**config.mk**
```make
export PLATFORM = ihp-sg13g2
export DESIGN_NAME = spi_arbiter_flat
export DESIGN_NICKNAME = d
export VERILOG_FILES = /design/src/rtl/spi_pkg.sv /design/src/rtl/spi_arbiter_if.sv /design/src/rtl/rr_arbiter.sv /design/src/rtl/spi_arbiter.sv /design/src/flat_wrapper.sv
export SDC_FILE = /design/constraint.sdc
export NUM_CORES = 1
export LEC_CHECK = 0
export ABC_AREA = 1
export CAP_MARGIN = 0
export CORE_ASPECT_RATIO = 0.7
export CORE_UTILIZATION = 50
export DETAILED_ROUTE_END_ITERATION = 16
export DONT_BUFFER_PORTS = 1
export PLACE_DENSITY_LB_ADDON = 0.2
export SETUP_SLACK_MARGIN = 0.15
export SLEW_MARGIN = 0
export SYNTH_ARGS = -nofsm -noshare
export SYNTH_HDL_FRONTEND = slang
export SYNTH_HIERARCHICAL = 1
export SYNTH_SLANG_ARGS = --single-unit
```
**constraint.sdc**
```tcl
create_clock -name clk -period 2.2 [get_ports clk]
set_input_delay 0.22 -clock clk [delete_from_list [all_inputs] [get_ports clk]]
set_output_delay 0.22 -clock clk [all_outputs]
set_load 0.02 [all_outputs]
```
**src/rtl/spi_pkg.sv**
```systemverilog
// Shared types for the SPI arbiter: FSM states and the per-requester master configuration word.
package spi_pkg;

  localparam int SPI_CFG_W = 19;

  typedef enum logic [2:0] {
    ST_IDLE,
    ST_SETUP,
    ST_XFER,
    ST_DRAIN,
    ST_RELEASE
  } spi_state_t;

  typedef struct packed {
    logic [15:0] clk_div;
    logic        cpol;
    logic        cpha;
    logic        lsb_first;
  } spi_cfg_t;

endpackage

```
**src/rtl/spi_arbiter_if.sv**
```systemverilog
// Arbiter <-> SPI master link: per-transaction config, TX FIFO push, RX FIFO pop (FWFT), byte-done pulse.
// The arbiter side uses the master modport; the SPI master side (or a model of it) uses slave.
interface spi_arbiter_if #(
  parameter int DATA_WIDTH = 8
);
  logic [15:0]           m_clk_div;
  logic                  m_cpol;
  logic                  m_cpha;
  logic                  m_lsb_first;
  logic                  m_wr_en;
  logic [DATA_WIDTH-1:0] m_wr_data;
  logic                  m_full;
  logic                  m_empty;
  logic                  m_rd_en;
  logic [DATA_WIDTH-1:0] m_rd_data;
  logic                  m_done;

  modport master (
    output m_clk_div, m_cpol, m_cpha, m_lsb_first, m_wr_en, m_wr_data, m_rd_en,
    input  m_full, m_empty, m_rd_data, m_done
  );

  modport slave (
    input  m_clk_div, m_cpol, m_cpha, m_lsb_first, m_wr_en, m_wr_data, m_rd_en,
    output m_full, m_empty, m_rd_data, m_done
  );
endinterface

```
**src/rtl/rr_arbiter.sv**
```systemverilog
// Combinational round-robin pick: first requesting index strictly after ptr, wrapping upward.
// Zero latency; no backpressure, the caller decides when to act on the pick.
module rr_arbiter #(
  parameter int N  = 4,
  parameter int IW = (N > 1) ? $clog2(N) : 1
) (
  input  logic [N-1:0]  req,
  input  logic [IW-1:0] ptr,
  output logic [N-1:0]  gnt,
  output logic [IW-1:0] idx,
  output logic          any
);

  always_comb begin
    int          j;
    logic [IW-1:0] jj;
    gnt = '0;
    idx = '0;
    any = 1'b0;
    j   = 0;
    jj  = '0;
    // Offset N lands back on ptr itself, so the previous winner is searched last.
    for (int off = 1; off <= N; off++) begin
      j = int'(ptr) + off;
      if (j >= N) j = j - N;
      jj = IW'(j);
      if (!any && req[jj]) begin
        any     = 1'b1;
        gnt[jj] = 1'b1;
        idx     = jj;
      end
    end
  end

endmodule

```
**src/rtl/spi_arbiter.sv**
```systemverilog
// Shares one SPI master among N_REQ requesters, one whole transaction at a time, round-robin.
// Grant 1 cycle after eligible req; pushes 1 byte/cycle while !m_full; rx_valid 2 cycles after m_done.
module spi_arbiter
  import spi_pkg::*;
#(
  parameter int N_REQ      = 4,
  parameter int DATA_WIDTH = 8,
  parameter int LEN_W      = 4
) (
  input  logic                        clk,
  input  logic                        rst,
  input  logic [N_REQ-1:0]            req,
  input  logic [N_REQ*LEN_W-1:0]      req_len,
  input  logic [N_REQ*SPI_CFG_W-1:0]  req_cfg,
  input  logic [N_REQ*DATA_WIDTH-1:0] req_tx_data,
  output logic [N_REQ-1:0]            gnt,
  output logic                        tx_pop,
  output logic                        rx_valid,
  output logic [DATA_WIDTH-1:0]       rx_data,
  output logic                        xfer_done,
  output logic                        busy,
  spi_arbiter_if.master               mif
);

  localparam int IW = (N_REQ > 1) ? $clog2(N_REQ) : 1;
  localparam logic [LEN_W-1:0] ONE = LEN_W'(1);

  spi_state_t       state, state_nxt;
  logic [N_REQ-1:0] elig;
  logic [N_REQ-1:0] arb_gnt;
  logic [IW-1:0]    arb_idx;
  logic             arb_any;
  logic [IW-1:0]    ptr;
  logic [IW-1:0]    idx;
  logic [LEN_W-1:0] len;
  logic [LEN_W-1:0] tx_cnt;
  logic [LEN_W-1:0] rx_cnt;
  spi_cfg_t         cfg;
  logic             push;
  logic             rd_live;

  for (genvar g = 0; g < N_REQ; g++) begin : g_elig
    assign elig[g] = req[g] && (req_len[g*LEN_W +: LEN_W] != '0);
  end

  rr_arbiter #(
    .N  (N_REQ),
    .IW (IW)
  ) u_rr (
    .req (elig),
    .ptr (ptr),
    .gnt (arb_gnt),
    .idx (arb_idx),
    .any (arb_any)
  );

  always_comb begin
    state_nxt = state;
    push      = 1'b0;
    case (state)
      ST_IDLE: begin
        if (arb_any && mif.m_empty) state_nxt = ST_SETUP;
      end
      ST_SETUP: state_nxt = ST_XFER;
      ST_XFER: begin
        push = !mif.m_full && (tx_cnt < len);
        if (push && ((tx_cnt + ONE) == len)) state_nxt = ST_DRAIN;
      end
      ST_DRAIN: begin
        if ((rx_cnt == len) && !mif.m_rd_en) state_nxt = ST_RELEASE;
      end
      ST_RELEASE: state_nxt = ST_IDLE;
      default:    state_nxt = ST_IDLE;
    endcase
  end

  assign tx_pop          = push;
  assign mif.m_wr_en     = push;
  assign mif.m_wr_data   = push ? req_tx_data[idx*DATA_WIDTH +: DATA_WIDTH] : '0;
  assign mif.m_clk_div   = cfg.clk_div;
  assign mif.m_cpol      = cfg.cpol;
  assign mif.m_cpha      = cfg.cpha;
  assign mif.m_lsb_first = cfg.lsb_first;
  assign xfer_done       = (state == ST_RELEASE);
  assign busy            = (state != ST_IDLE);

  always_ff @(posedge clk) begin
    if (rst) begin
      state       <= ST_IDLE;
      gnt         <= '0;
      idx         <= '0;
      ptr         <= IW'(N_REQ - 1);
      len         <= '0;
      tx_cnt      <= '0;
      rx_cnt      <= '0;
      cfg         <= '0;
      mif.m_rd_en <= 1'b0;
      rd_live     <= 1'b0;
      rx_valid    <= 1'b0;
      rx_data     <= '0;
    end else begin
      state       <= state_nxt;
      // Every m_done is popped; only those inside a transaction reach the requester.
      mif.m_rd_en <= mif.m_done;
      rd_live     <= mif.m_done && ((state == ST_XFER) || (state == ST_DRAIN));
      rx_valid    <= mif.m_rd_en && rd_live;
      if (mif.m_rd_en && rd_live) begin
        rx_data <= mif.m_rd_data;
        rx_cnt  <= rx_cnt + ONE;
      end
      case (state)
        ST_IDLE: begin
          if (state_nxt == ST_SETUP) begin
            gnt <= arb_gnt;
            idx <= arb_idx;
            len <= req_len[arb_idx*LEN_W +: LEN_W];
            cfg <= spi_cfg_t'(req_cfg[arb_idx*SPI_CFG_W +: SPI_CFG_W]);
          end
        end
        ST_SETUP: begin
          tx_cnt <= '0;
          rx_cnt <= '0;
        end
        ST_XFER: begin
          if (push) tx_cnt <= tx_cnt + ONE;
        end
        ST_RELEASE: begin
          gnt <= '0;
          ptr <= idx;
        end
        default: ;
      endcase
    end
  end

endmodule

```
**src/flat_wrapper.sv**
```systemverilog
// flat-port wrapper written by rule: the top's interface ports become plain ports
module spi_arbiter_flat import spi_pkg::*;
#(
  parameter int N_REQ      = 4,
  parameter int DATA_WIDTH = 8,
  parameter int LEN_W      = 4
)
  (clk, rst, req, req_len, req_cfg, req_tx_data, gnt, tx_pop, rx_valid, rx_data, xfer_done, busy, mif_m_clk_div, mif_m_cpol, mif_m_cpha, mif_m_lsb_first, mif_m_wr_en, mif_m_wr_data, mif_m_rd_en, mif_m_full, mif_m_empty, mif_m_rd_data, mif_m_done);
  spi_arbiter_if #(.DATA_WIDTH(DATA_WIDTH)) mif_i ();
  input  logic clk;
  input  logic rst;
  input  logic [N_REQ-1:0] req;
  input  logic [N_REQ*LEN_W-1:0] req_len;
  input  logic [N_REQ*SPI_CFG_W-1:0] req_cfg;
  input  logic [N_REQ*DATA_WIDTH-1:0] req_tx_data;
  output logic [N_REQ-1:0] gnt;
  output logic tx_pop;
  output logic rx_valid;
  output logic [DATA_WIDTH-1:0] rx_data;
  output logic xfer_done;
  output logic busy;
  output wire logic [$bits(mif_i.m_clk_div)-1:0] mif_m_clk_div;
  output wire logic [$bits(mif_i.m_cpol)-1:0] mif_m_cpol;
  output wire logic [$bits(mif_i.m_cpha)-1:0] mif_m_cpha;
  output wire logic [$bits(mif_i.m_lsb_first)-1:0] mif_m_lsb_first;
  output wire logic [$bits(mif_i.m_wr_en)-1:0] mif_m_wr_en;
  output wire logic [$bits(mif_i.m_wr_data)-1:0] mif_m_wr_data;
  output wire logic [$bits(mif_i.m_rd_en)-1:0] mif_m_rd_en;
  input wire logic [$bits(mif_i.m_full)-1:0] mif_m_full;
  input wire logic [$bits(mif_i.m_empty)-1:0] mif_m_empty;
  input wire logic [$bits(mif_i.m_rd_data)-1:0] mif_m_rd_data;
  input wire logic [$bits(mif_i.m_done)-1:0] mif_m_done;
  assign mif_m_clk_div = mif_i.m_clk_div;
  assign mif_m_cpol = mif_i.m_cpol;
  assign mif_m_cpha = mif_i.m_cpha;
  assign mif_m_lsb_first = mif_i.m_lsb_first;
  assign mif_m_wr_en = mif_i.m_wr_en;
  assign mif_m_wr_data = mif_i.m_wr_data;
  assign mif_m_rd_en = mif_i.m_rd_en;
  assign mif_i.m_full = mif_m_full;
  assign mif_i.m_empty = mif_m_empty;
  assign mif_i.m_rd_data = mif_m_rd_data;
  assign mif_i.m_done = mif_m_done;
  spi_arbiter #(.N_REQ(N_REQ), .DATA_WIDTH(DATA_WIDTH), .LEN_W(LEN_W)) u_core (.clk(clk), .rst(rst), .req(req), .req_len(req_len), .req_cfg(req_cfg), .req_tx_data(req_tx_data), .gnt(gnt), .tx_pop(tx_pop), .rx_valid(rx_valid), .rx_data(rx_data), .xfer_done(xfer_done), .busy(busy), .mif(mif_i));
endmodule
```
==> results of run 1 <==
stage by stage:
stage,util,power [uW],setup WS [ps]
floorplan,-,1801,598.9
global placement,0.5366,1881,296.7
detailed placement,0.5366,1897,206.9
CTS,0.5530,2453,241.5
global route,0.5554,2555,201.4
finish,0.5554,2440,346.0
cell usage after synthesis (2+ instances only):
master,number,area [um2]
nor2b_1,3,27.22
buf_1,13,94.35
o21ai_1,61,553.4
a22oi_1,12,130.2
nor2_2,3,32.66
a21oi_1,101,916.3
mux2_1,22,399.2
nand2_1,87,631.4
nand2_2,5,54.43
nand2b_1,25,226.8
inv_2,3,21.77
xnor2_1,2,29.03
buf_4,6,87.09
buf_8,6,141.5
nand3_1,16,145.2
nor2_1,36,261.3
dfrbpq_1,53,2596
inv_4,3,32.66
nor3_1,12,108.9
buf_2,10,90.72
inv_1,71,386.5
xor2_1,6,87.09
layout by cell type (no fill, tap or decap), types with 10 or more instances in the layout:
cell,count
a21oi_1,101
a22oi_1,12
buf_1,40
buf_2,10
dfrbpq_1,53
inv_1,74
mux2_1,22
nand2_1,87
nand2b_1,25
nand3_1,16
nor2_1,36
nor3_1,12
o21ai_1,61
tiehi,53
area by class of cell:
type,count,area [um2]
tie,53,384.7
fill,824,6229
clock inverter,3,16.33
sequential,53,2596
clock buffer,9,212.3
inverter,78,459.0
timing repair buffer,54,439.1
multi-input combinational,397,3674
timing repair:
action                                  CTS  global route
setup buffers                             0             3
resized for setup                         0             3
endpoints found under the setup margin    0            21
state kept, by name, indices dropped and copies added (netlist names), 2 cells and up:
| name | count |
|---|---|
| u_core/tx_cnt | 4 |
| u_core/idx | 2 |
| u_core/state | 3 |
| u_core/len | 4 |
| u_core/ptr | 2 |
| u_core/gnt | 4 |
| u_core/rx_data | 8 |
| u_core/mif.m_clk_div | 16 |
| u_core/rx_cnt | 4 |
power by group through the flow:
stage	sequential [uW]	clock [uW]	combinational (uW)
2_1_floorplan	1450	0	348
3_3_place_gp	1480	0	405
3_5_place_dp	1480	0	421
4_1_cts	1460	566	423
5_1_grt	1470	600	488
6_report	1460	545	434
how the worst min path moves through the flow:
stage / endpoint / slack, ps / cells after the start
after detailed placement: u_core/gnt[3] / 290 / 1
after global routing: u_core/gnt[0] / 80 / 1
after CTS: u_core/gnt[3] / 90 / 1
final: u_core/tx_cnt[2] / 100 / 1
after global placement: u_core/gnt[2] / 280 / 1
after floorplan: u_core/rx_cnt[0] / 290 / 2
routing by layer:
metal	GRT usage	vias up	part of all wire
Metal4	0	0	0.024
Metal3	0.1533	91	0.48
Metal5	0	-	0
Metal1	-	1993	-
Metal2	0.2244	1716	0.50
logic make-up after synthesis:
kind of cell / after synthesis
mux: 22
simple gates: 192
buf+inv: 113
compound gates: 175
flops: 53
other cells: 1
xor+xnor: 8
==> flow_summary_export.csv, run 1 <==
group,metric,value,unit
worst_setup_path,crit_end,"u_core/mif.m_cpha",
detailed_routing,dr.pass1.iters,4,
grt,grt_usage,0.09246,
place,place.port_buffers,0,
floorplanning,initial_core_util,0.5104,
pwr,seqPwrFrac,0.599,
layout,nets,787,
layout,area_growth,8.830,%
status,status,"completed",
clock_tree,clk_pin_slew_worst_paths,30,ps
detailed_routing,dr_total_vias,3800,
clock_tree,insertion_delay,170,ps
detailed_routing,wl_metal3,8034,um
grt,grt_pass1_wl,25340,um
synth,avgSynthCellArea,12.68,um2
synth,synth_xor_area_frac,0.01624,
worst_setup_path,cp-end-kind,"flip-flop",
sta,final.setup.tns,0,ps
detailed_routing,drtIter0Drc,239,
grt,grt_overflow_total,0,
sta,drv_fanout,0,
sta,finalHoldViolCount,0,
sta,max-slew-margin-rel,0.8183,
worst_setup_path,r2r_slack,350,ps
pwr,switchingPower,573.5,uW
worst_setup_path,crit_start,"u_core/ptr[1]",
pwr,p_leak,0.4166,uW
sta,hold_ws,97.43,ps
synth,synthMuxAreaShare,0.05583,
synth,synth_comb_area_leader,"compound AO/OA/AOI/OAI gates",
place,dp_hpwl,14200,um
clock_tree,cts_sinks,53,
sta,period_needed,1854,ps
worst_hold_path,min_from,"rst",
clock_tree,cts_buffer_depth,2,
layout,final_cells,647,
worst_setup_path,crit_buf_inv,5,
worst_setup_path,crit_path_max_incr_delay,210,ps
synth,syn_area,0.007151,mm2
detailed_routing,wirelength_metal2,8407,um
worst_setup_path,cp_top_family,"buffers and inverters",
worst_setup_path,r2r_cells,13,
synth,yosys.area_share.simple,0.2159,
sta,finClkSkew,3.908,ps
synth,synth_compound_area_frac,0.2258,
worst_setup_path,cp_max_fo,8,
clock_tree,cts_buffers,9,
layout,diodes,0,
clock_tree,htree_levels,3,
place,gp_congestion,0.6293,
layout,drive_gt1_frac,0.06182,
detailed_routing,drc,0,
detailed_routing,drt_wl_total,16840,um
floorplanning,fp.dieH,135.1,um
floorplanning,dieArea,0.02403,mm2
clock_tree,cts_tree,"built",
pwr,peakVddDrop,3.928,mV
pwr,swShare,0.2351,
floorplanning,ios,186,
worst_setup_path,cp.depth,13,
pwr,power.density,313.5,mW/mm2
synth,synth-seq-cells,53,
floorplanning,row_count,26,
floorplanning,nWellTaps,0,
sta,min_period_over_period,0.8427,
floorplanning,core-area,0.01401,mm2
worst_hold_path,hold_class,"in2reg",
worst_setup_path,worst_ep_required_time,2250,ps
clock_tree,root_buffer,"buf_8",
floorplanning,die_x,177.9,um
worst_setup_path,crit_type,"reg2reg",
pwr,pwr-share-clk,0.223,
worst_setup_path,rr_startpoint,"u_core/ptr[1]",
detailed_routing,final_antenna_net_count,0,
synth,ys.flop_type,"dfrbpq_1",
sta,slew_viol_final,0,
synth,synthCells,564,
sta,rsz0062_at_grt,"false",
worst_setup_path,regToRegEndpoint,"u_core/mif.m_cpha",
pwr,comb_power_share,0.178,
detailed_routing,wl_per_cell,26.03,um
sta,tightest_slew,455.6,ps
worst_setup_path,crit_slowest_cell,"buf_1",
place,dpl_cell_area,0.007519,mm2
worst_setup_path,crit_arrival,1900,ps
worst_setup_path,startpoint_type,"flip-flop",
clock_tree,holdBufCountCts,0,
sta,fmax,0.5394,GHz
worst_setup_path,critical_path.most_common_cell,"nand2_1",
grt,grt_pass1_vias,3794,
place,post-place-cells,632,
synth,synth_cell_types,30,
grt,antenna_found_initial,0,
layout,finalInstanceArea,0.007782,mm2
synth,yosysWarnings,5,
pwr,power.internal,1866,uW
synth,ys_seq_area_frac,0.3631,
detailed_routing,wl_metal4,398,um
grt,grt_max_degree,14,
worst_setup_path,path_cells,"buf_1 -> inv_2 -> nand2_1 -> nand2_1 -> nor2_1 -> nand2_1 -> nand4_1 -> buf_4 -> buf_4 -> buf_2 -> mux2_1 -> a21oi_1 -> a21oi_1",
sta,finalSetupViolCount,0,
job,maxCapViolations,0,
detailed_routing,vias_per_cell,5.873,
(Power assumes the default switching activity.)
==> run 2, diff against run 1 <==
- clock period: 2.2 -> 1.6 ns (I/O delays scaled with it)
==> run 2 against run 1 <==
  * The flow now finishes with violations (setup timing)
  * Via count grew 11%
  * Routed wire length rose by 11%
  * Setup slack worse by 470 ps
  * Register-to-register slack lost 470 ps
  * Clock power is 44% higher
  * Global-route usage is 0.63 points higher
==> flow_summary_export.csv, run 2 (same netlist as run 1, synthesis figures left out) <==
group,metric,value,unit
worst_setup_path,cp_max_fo,8,
sta,max-slew-margin-rel,0.9173,
sta,tightest_slew,207.4,ps
layout,finish.utilization,0.6634,
detailed_routing,drt_wl_total,18750,um
worst_setup_path,crit_buf_inv,6,
sta,finClkSkew,5.460,ps
layout,largest_register_ffs,16,
layout,area_growth,29.99,%
floorplanning,fp.dieH,135.1,um
clock_tree,cts_buffer_depth,2,
sta,finalSetupViolCount,27,
grt,grt_pass1_wl,27090,um
place,dp_hpwl,14420,um
sta,drv_fanout,0,
detailed_routing,vias_per_cell,5.784,
floorplanning,initial_core_util,0.5104,
sta,min_period_over_period,1.080,
worst_setup_path,crit_type,"reg2reg",
worst_setup_path,r2r_cells,15,
worst_hold_path,whs_path_depth,1,
floorplanning,ios,186,
layout,final_cell_mix,"95 x buf_1, 70 x inv_1, 66 x a21oi_1",
floorplanning,dieArea,0.02403,mm2
layout,multi_input_area,0.004003,mm2
place,place.port_buffers,0,
layout,regArea,0.002598,mm2
clock_tree,cts_sinks,53,
pwr,power.density,394.2,mW/mm2
detailed_routing,wl_metal3,8198,um
worst_setup_path,crit_slowest_cell,"dfrbpq_2",
pwr,peakVddDrop,4.149,mV
sta,slew_viol_final,0,
sta,fmax,0.5788,GHz
pwr,p_leak,0.3569,uW
clock_tree,htree_levels,3,
worst_setup_path,startpoint_type,"flip-flop",
place,gp_congestion,0.6183,
detailed_routing,final_antenna_net_count,0,
detailed_routing,dr.max_layer_used,"Metal5",
floorplanning,core-area,0.01401,mm2
place,post-place-cells,668,
job,maxCapViolations,0,
layout,fill_cells,711,
worst_setup_path,crit_arrival,1780,ps
worst_hold_path,min_from,"rst",
detailed_routing,drc,0,
worst_setup_path,cp-end-kind,"flip-flop",
detailed_routing,wl_per_cell,25.65,um
layout,layout_commonest_cell,"buf_1",
status,violations,"setup timing",
grt,antenna_found_initial,0,
clock_tree,cts_buffers,9,
worst_setup_path,worst_ep_required_time,1650,ps
layout,final_cells,731,
grt,grt_pass1_vias,4023,
detailed_routing,dr.pass1.iters,4,
worst_hold_path,hold_class,"in2reg",
sta,finalHoldViolCount,0,
clock_tree,clk_pin_slew_worst_paths,30,ps
status,status,"finished with violations",
floorplanning,nWellTaps,0,
worst_setup_path,cp_top_family,"simple AND/OR/NAND/NOR gates",
detailed_routing,drtIter0Drc,256,
clock_tree,insertion_delay,180,ps
detailed_routing,dr_total_vias,4228,
sta,fin_ws,-127.6,ps
worst_setup_path,r2r_slack,-130,ps
worst_setup_path,regToRegEndpoint,"u_core/mif.m_cpha",
grt,grt_overflow_total,0,
layout,drive_gt1_frac,0.1970,
worst_hold_path,whs_endpoint,"u_core/tx_cnt[2]",
sta,period_needed,1728,ps
clock_tree,root_buffer,"buf_8",
worst_setup_path,crit_path_max_incr_delay,240,ps
floorplanning,row_count,26,
floorplanning,die_x,177.9,um
grt,grt_max_degree,14,
detailed_routing,wl_metal4,994,um
layout,diodes,0,
layout,nets,867,
detailed_routing,wirelength_metal2,9555,um
grt,grt_usage,0.09880,
clock_tree,cts_tree,"built",
sta,rsz0062_at_grt,"true",
worst_setup_path,path_cells,"inv_4 -> buf_1 -> nand2b_1 -> nand2_2 -> nand2_2 -> nor2_2 -> nand3_1 -> nand4_1 -> buf_2 -> buf_8 -> buf_16 -> buf_16 -> mux2_1 -> a21oi_2 -> a21oi_2",
worst_setup_path,rr_startpoint,"u_core/ptr[0]",
## run 2: worst max path at each step
stage | start | to | slack (ps) | cells past startpoint
finish | u_core/ptr[0] | u_core/mif.m_cpha | -130 | 15
global route | u_core/ptr[0] | u_core/mif.m_clk_div[5] | -220 | 17
CTS | u_core/ptr[0] | u_core/idx[0] | -3 | 17
detailed placement | req_len[1] | u_core/mif.m_cpha | -210 | 15
global placement | req_len[1] | u_core/mif.m_cpha | -100 | 15
floorplan | req_len[9] | u_core/mif.m_clk_div[0] | 150 | 14
## run 2: timing repair
item / CTS / global route
resized for setup: 43 / 70
setup endpoints to repair: 24 / 38
setup buffers: 24 / 23
pin swaps: 20 / 39
hold buffers: 0 / 0
## run 2: where the power goes
part	internal (uW)	total, uW	switching [uW]
Sequential	1910	2010	97.7
Combinational	423	871	448
Clock	448	783	335
Total	2780	3660	880
## run 2: final cells by class
type	instances	share of cell area
clock buffer	13	0.02596
clock inverter	3	0.001757
inverter	78	0.05056
multi-input combinational	397	0.4306
sequential	53	0.2795
tie	53	0.04138
timing repair buffer	134	0.1702
## run 2: stage by stage
stage	worst slack [ps]	setup TNS (ps)	power [uW]	instance area, um2	hold slack [ps]
floorplan	154.0	0	2505	7646	257.6
global route	-218.1	-4419	3829	9295	22.30
finish	-127.6	-1966	3664	9295	41.61
detailed placement	-214.2	-3738	2679	7983	224.5
CTS	-2.564	-3.551	3517	8595	33.21
global placement	-103.3	-1704	2660	7983	223.4
## run 2: layer usage
| layer | GRT usage | vias up |
|---|---|---|
| Metal5 | 0 | - |
| Metal4 | 0.003077 | 2 |
| Metal3 | 0.1572 | 165 |
| Metal2 | 0.2454 | 1896 |
| Metal1 | - | 2165 |
==> run 3, diff against run 2 <==
- CORE_ASPECT_RATIO: 0.7 -> unset
- REMOVE_ABC_BUFFERS: unset -> 1
==> run 3 against run 2 <==
  * Clock power shrank 34%
  * Power shrank 12%
  * First-iteration DRC count grew 2.7%
  * Critical path depth shrank 2
  * Setup slack gained 160 ps
  * Via count shrank 5.6%
  * Sequential share of layout area grew 2.9 points
  * The flow now finishes without violations
  * Maximum frequency grew 10%
  * Register-to-register slack gained 160 ps
  * Combinational power shrank 19%
  * Clock skew grew 6.2 ps
  * Sequential cell count is the same
==> flow_summary_export.csv, run 3 (same netlist as run 1, synthesis figures left out) <==
group,metric,value,unit
status,status,"completed",
sta,tightest_slew,177.3,ps
clock_tree,clk_pin_slew_worst_paths,60,ps
sta,min_period_over_period,0.9804,
clock_tree,insertion_delay,240,ps
clock_tree,root_buffer,"buf_4",
detailed_routing,dr.pass1.iters,4,
layout,area_growth,17.86,%
clock_tree,cts_sinks,53,
floorplanning,die_x,154.6,um
detailed_routing,vias_per_cell,5.776,
sta,drv_fanout,0,
pwr,power.density,382.2,mW/mm2
sta,rsz0062_at_grt,"true",
worst_hold_path,hold_class,"in2reg",
pwr,power.internal,2433,uW
grt,grt_pass1_vias,3851,
grt,grt_pass1_wl,25130,um
pwr,pwr-share-clk,0.160,
layout,fill_cells,794,
sta,finClkSkew,11.63,ps
sta,period_needed,1569,ps
clock_tree,cts_tree,"built",
worst_setup_path,crit_buf_inv,5,
grt,antenna_found_initial,0,
worst_setup_path,crit_type,"reg2reg",
place,dp_hpwl,13700,um
place,gp_congestion,0.6246,
detailed_routing,drt_wl_total,17100,um
grt,grt_max_degree,11,
sta,max-slew-margin-rel,0.9293,
floorplanning,row_count,31,
worst_setup_path,path_cells,"buf_8 -> buf_1 -> nor2_1 -> nor3_2 -> nor2_1 -> nand3_1 -> nand4_1 -> buf_4 -> buf_8 -> buf_1 -> mux2_1 -> a21oi_1 -> a21oi_1",
worst_setup_path,worst_ep_required_time,1730,ps
layout,final_cell_mix,"87 x a21oi_1, 72 x inv_1, 72 x nand2_1",
floorplanning,fp.dieH,154.6,um
layout,final_cells,691,
worst_setup_path,crit_slowest_cell,"dfrbpq_2",
layout,drive_gt1_frac,0.1259,
job,maxCapViolations,0,
floorplanning,dieArea,0.02390,mm2
worst_setup_path,cp_max_fo,8,
pwr,p_leak,0.3795,uW
detailed_routing,final_antenna_net_count,0,
worst_setup_path,crit_path_max_incr_delay,220,ps
pwr,swShare,0.2445,
grt,grt_overflow_total,0,
worst_setup_path,cp-end-kind,"flip-flop",
pwr,comb_power_share,0.219,
sta,slew_viol_final,0,
detailed_routing,wl_per_cell,24.75,um
grt,grt_usage,0.09204,
clock_tree,htree_levels,3,
layout,layout_commonest_cell,"a21oi_1",
layout,largest_register_ffs,16,
layout,diodes,0,
floorplanning,core-area,0.01395,mm2
floorplanning,initial_core_util,0.5126,
layout,nets,831,
detailed_routing,drc,0,
sta,finalSetupViolCount,0,
pwr,switchingPower,787.6,uW
sta,fmax,0.6375,GHz
worst_setup_path,cp_top_family,"buffers and inverters",
place,place.port_buffers,0,
floorplanning,ios,186,
sta,hold_ws,28.71,ps
floorplanning,nWellTaps,0,
pwr,seqPwrFrac,0.620,
detailed_routing,dr_total_vias,3991,
pwr,peakVddDrop,6.389,mV
worst_setup_path,crit_arrival,1700,ps
worst_setup_path,startpoint_type,"flip-flop",
clock_tree,cts_buffer_depth,2,
sta,finalHoldViolCount,0,
clock_tree,cts_buffers,9,
place,post-place-cells,660,
detailed_routing,drtIter0Drc,263,
## run 3: cell types whose count changed in the layout (fill, tap and decap cells not counted), sizes merged
cell	before	now
buf	147	105
dlygate4sd3	0	2
## run 3: final cells by class
type / count / area [um2] / area share
Tie cell: 53 / 384.7 / 0.04564
Sequential cell: 53 / 2600 / 0.3085
Clock inverter: 3 / 16.33 / 0.001938
Timing Repair Buffer: 98 / 1018 / 0.1208
Multi-Input combinational cell: 397 / 3816 / 0.4527
Clock buffer: 9 / 130.6 / 0.01550
Inverter: 78 / 462.7 / 0.05490
## run 3: per-layer routing
metal | global-route usage | wire, um | vias up
Metal2 | 0.2258 | 8385 | 1753
Metal5 | 0 | 23 | -
Metal3 | 0.1465 | 7643 | 146
Metal4 | 0.005563 | 1050 | 4
Metal1 | - | - | 2088
## run 3: worst reg2reg max path: stages (launching register included)
cell and delay (ps):
dfrbpq_2 220, buf_8 90, buf_1 80, nor2_1 90, nor3_2 60, nor2_1 90
nand3_1 110, nand4_1 90, buf_4 140, buf_8 100, buf_1 70, mux2_1 160
a21oi_1 80, a21oi_1 70
## run 3: what timing repair did
action / 4_1_cts / 5_1_grt
gates resized for setup: 38 / 22
hold endpoints to repair: 10 / 1
hold buffers: 1 / 1
setup buffers: 9 / 7
pin swaps: 21 / 7
cloned: 0 / 0
setup endpoints to repair: 33 / 38
## run 3: final timing paths
| path | end | cells after the start | startpoint | slack, ps |
|---|---|---|---|---|
| setup reg to reg | u_core/mif.m_clk_div[10] | 13 | u_core/ptr[0] | 30 |
| hold / removal | u_core/ptr[1] | 2 | rst | 30 |
| setup / recovery | u_core/mif.m_clk_div[10] | 13 | u_core/ptr[0] | 30 |
| hold reg to reg | u_core/rx_cnt[0] | 2 | u_core/rx_cnt[0] | 330 |
## run 3: power groups by stage
stage	clock network (uW)	logic, uW	registers, uW
after detailed placement	0	611	2030
after global routing	583	778	2010
after global placement	0	591	2030
after floorplan	0	442	2000
after CTS	538	664	2000
final	516	707	2000
## run 3: per-stage QoR
step             util  area (um2)  setup TNS (ps)  setup WS (ps)  total power [uW]
3_3_place_gp   0.5581        7786          -11.71         -8.206              2618
2_1_floorplan       -        7114          -45630          -2114              2446
4_1_cts        0.5905        8237               0          87.31              3204
3_5_place_dp   0.5592        7800          -379.6         -45.34              2639
5_1_grt        0.6042        8428          -995.8         -89.23              3367
6_report       0.6042        8428               0          31.31              3221
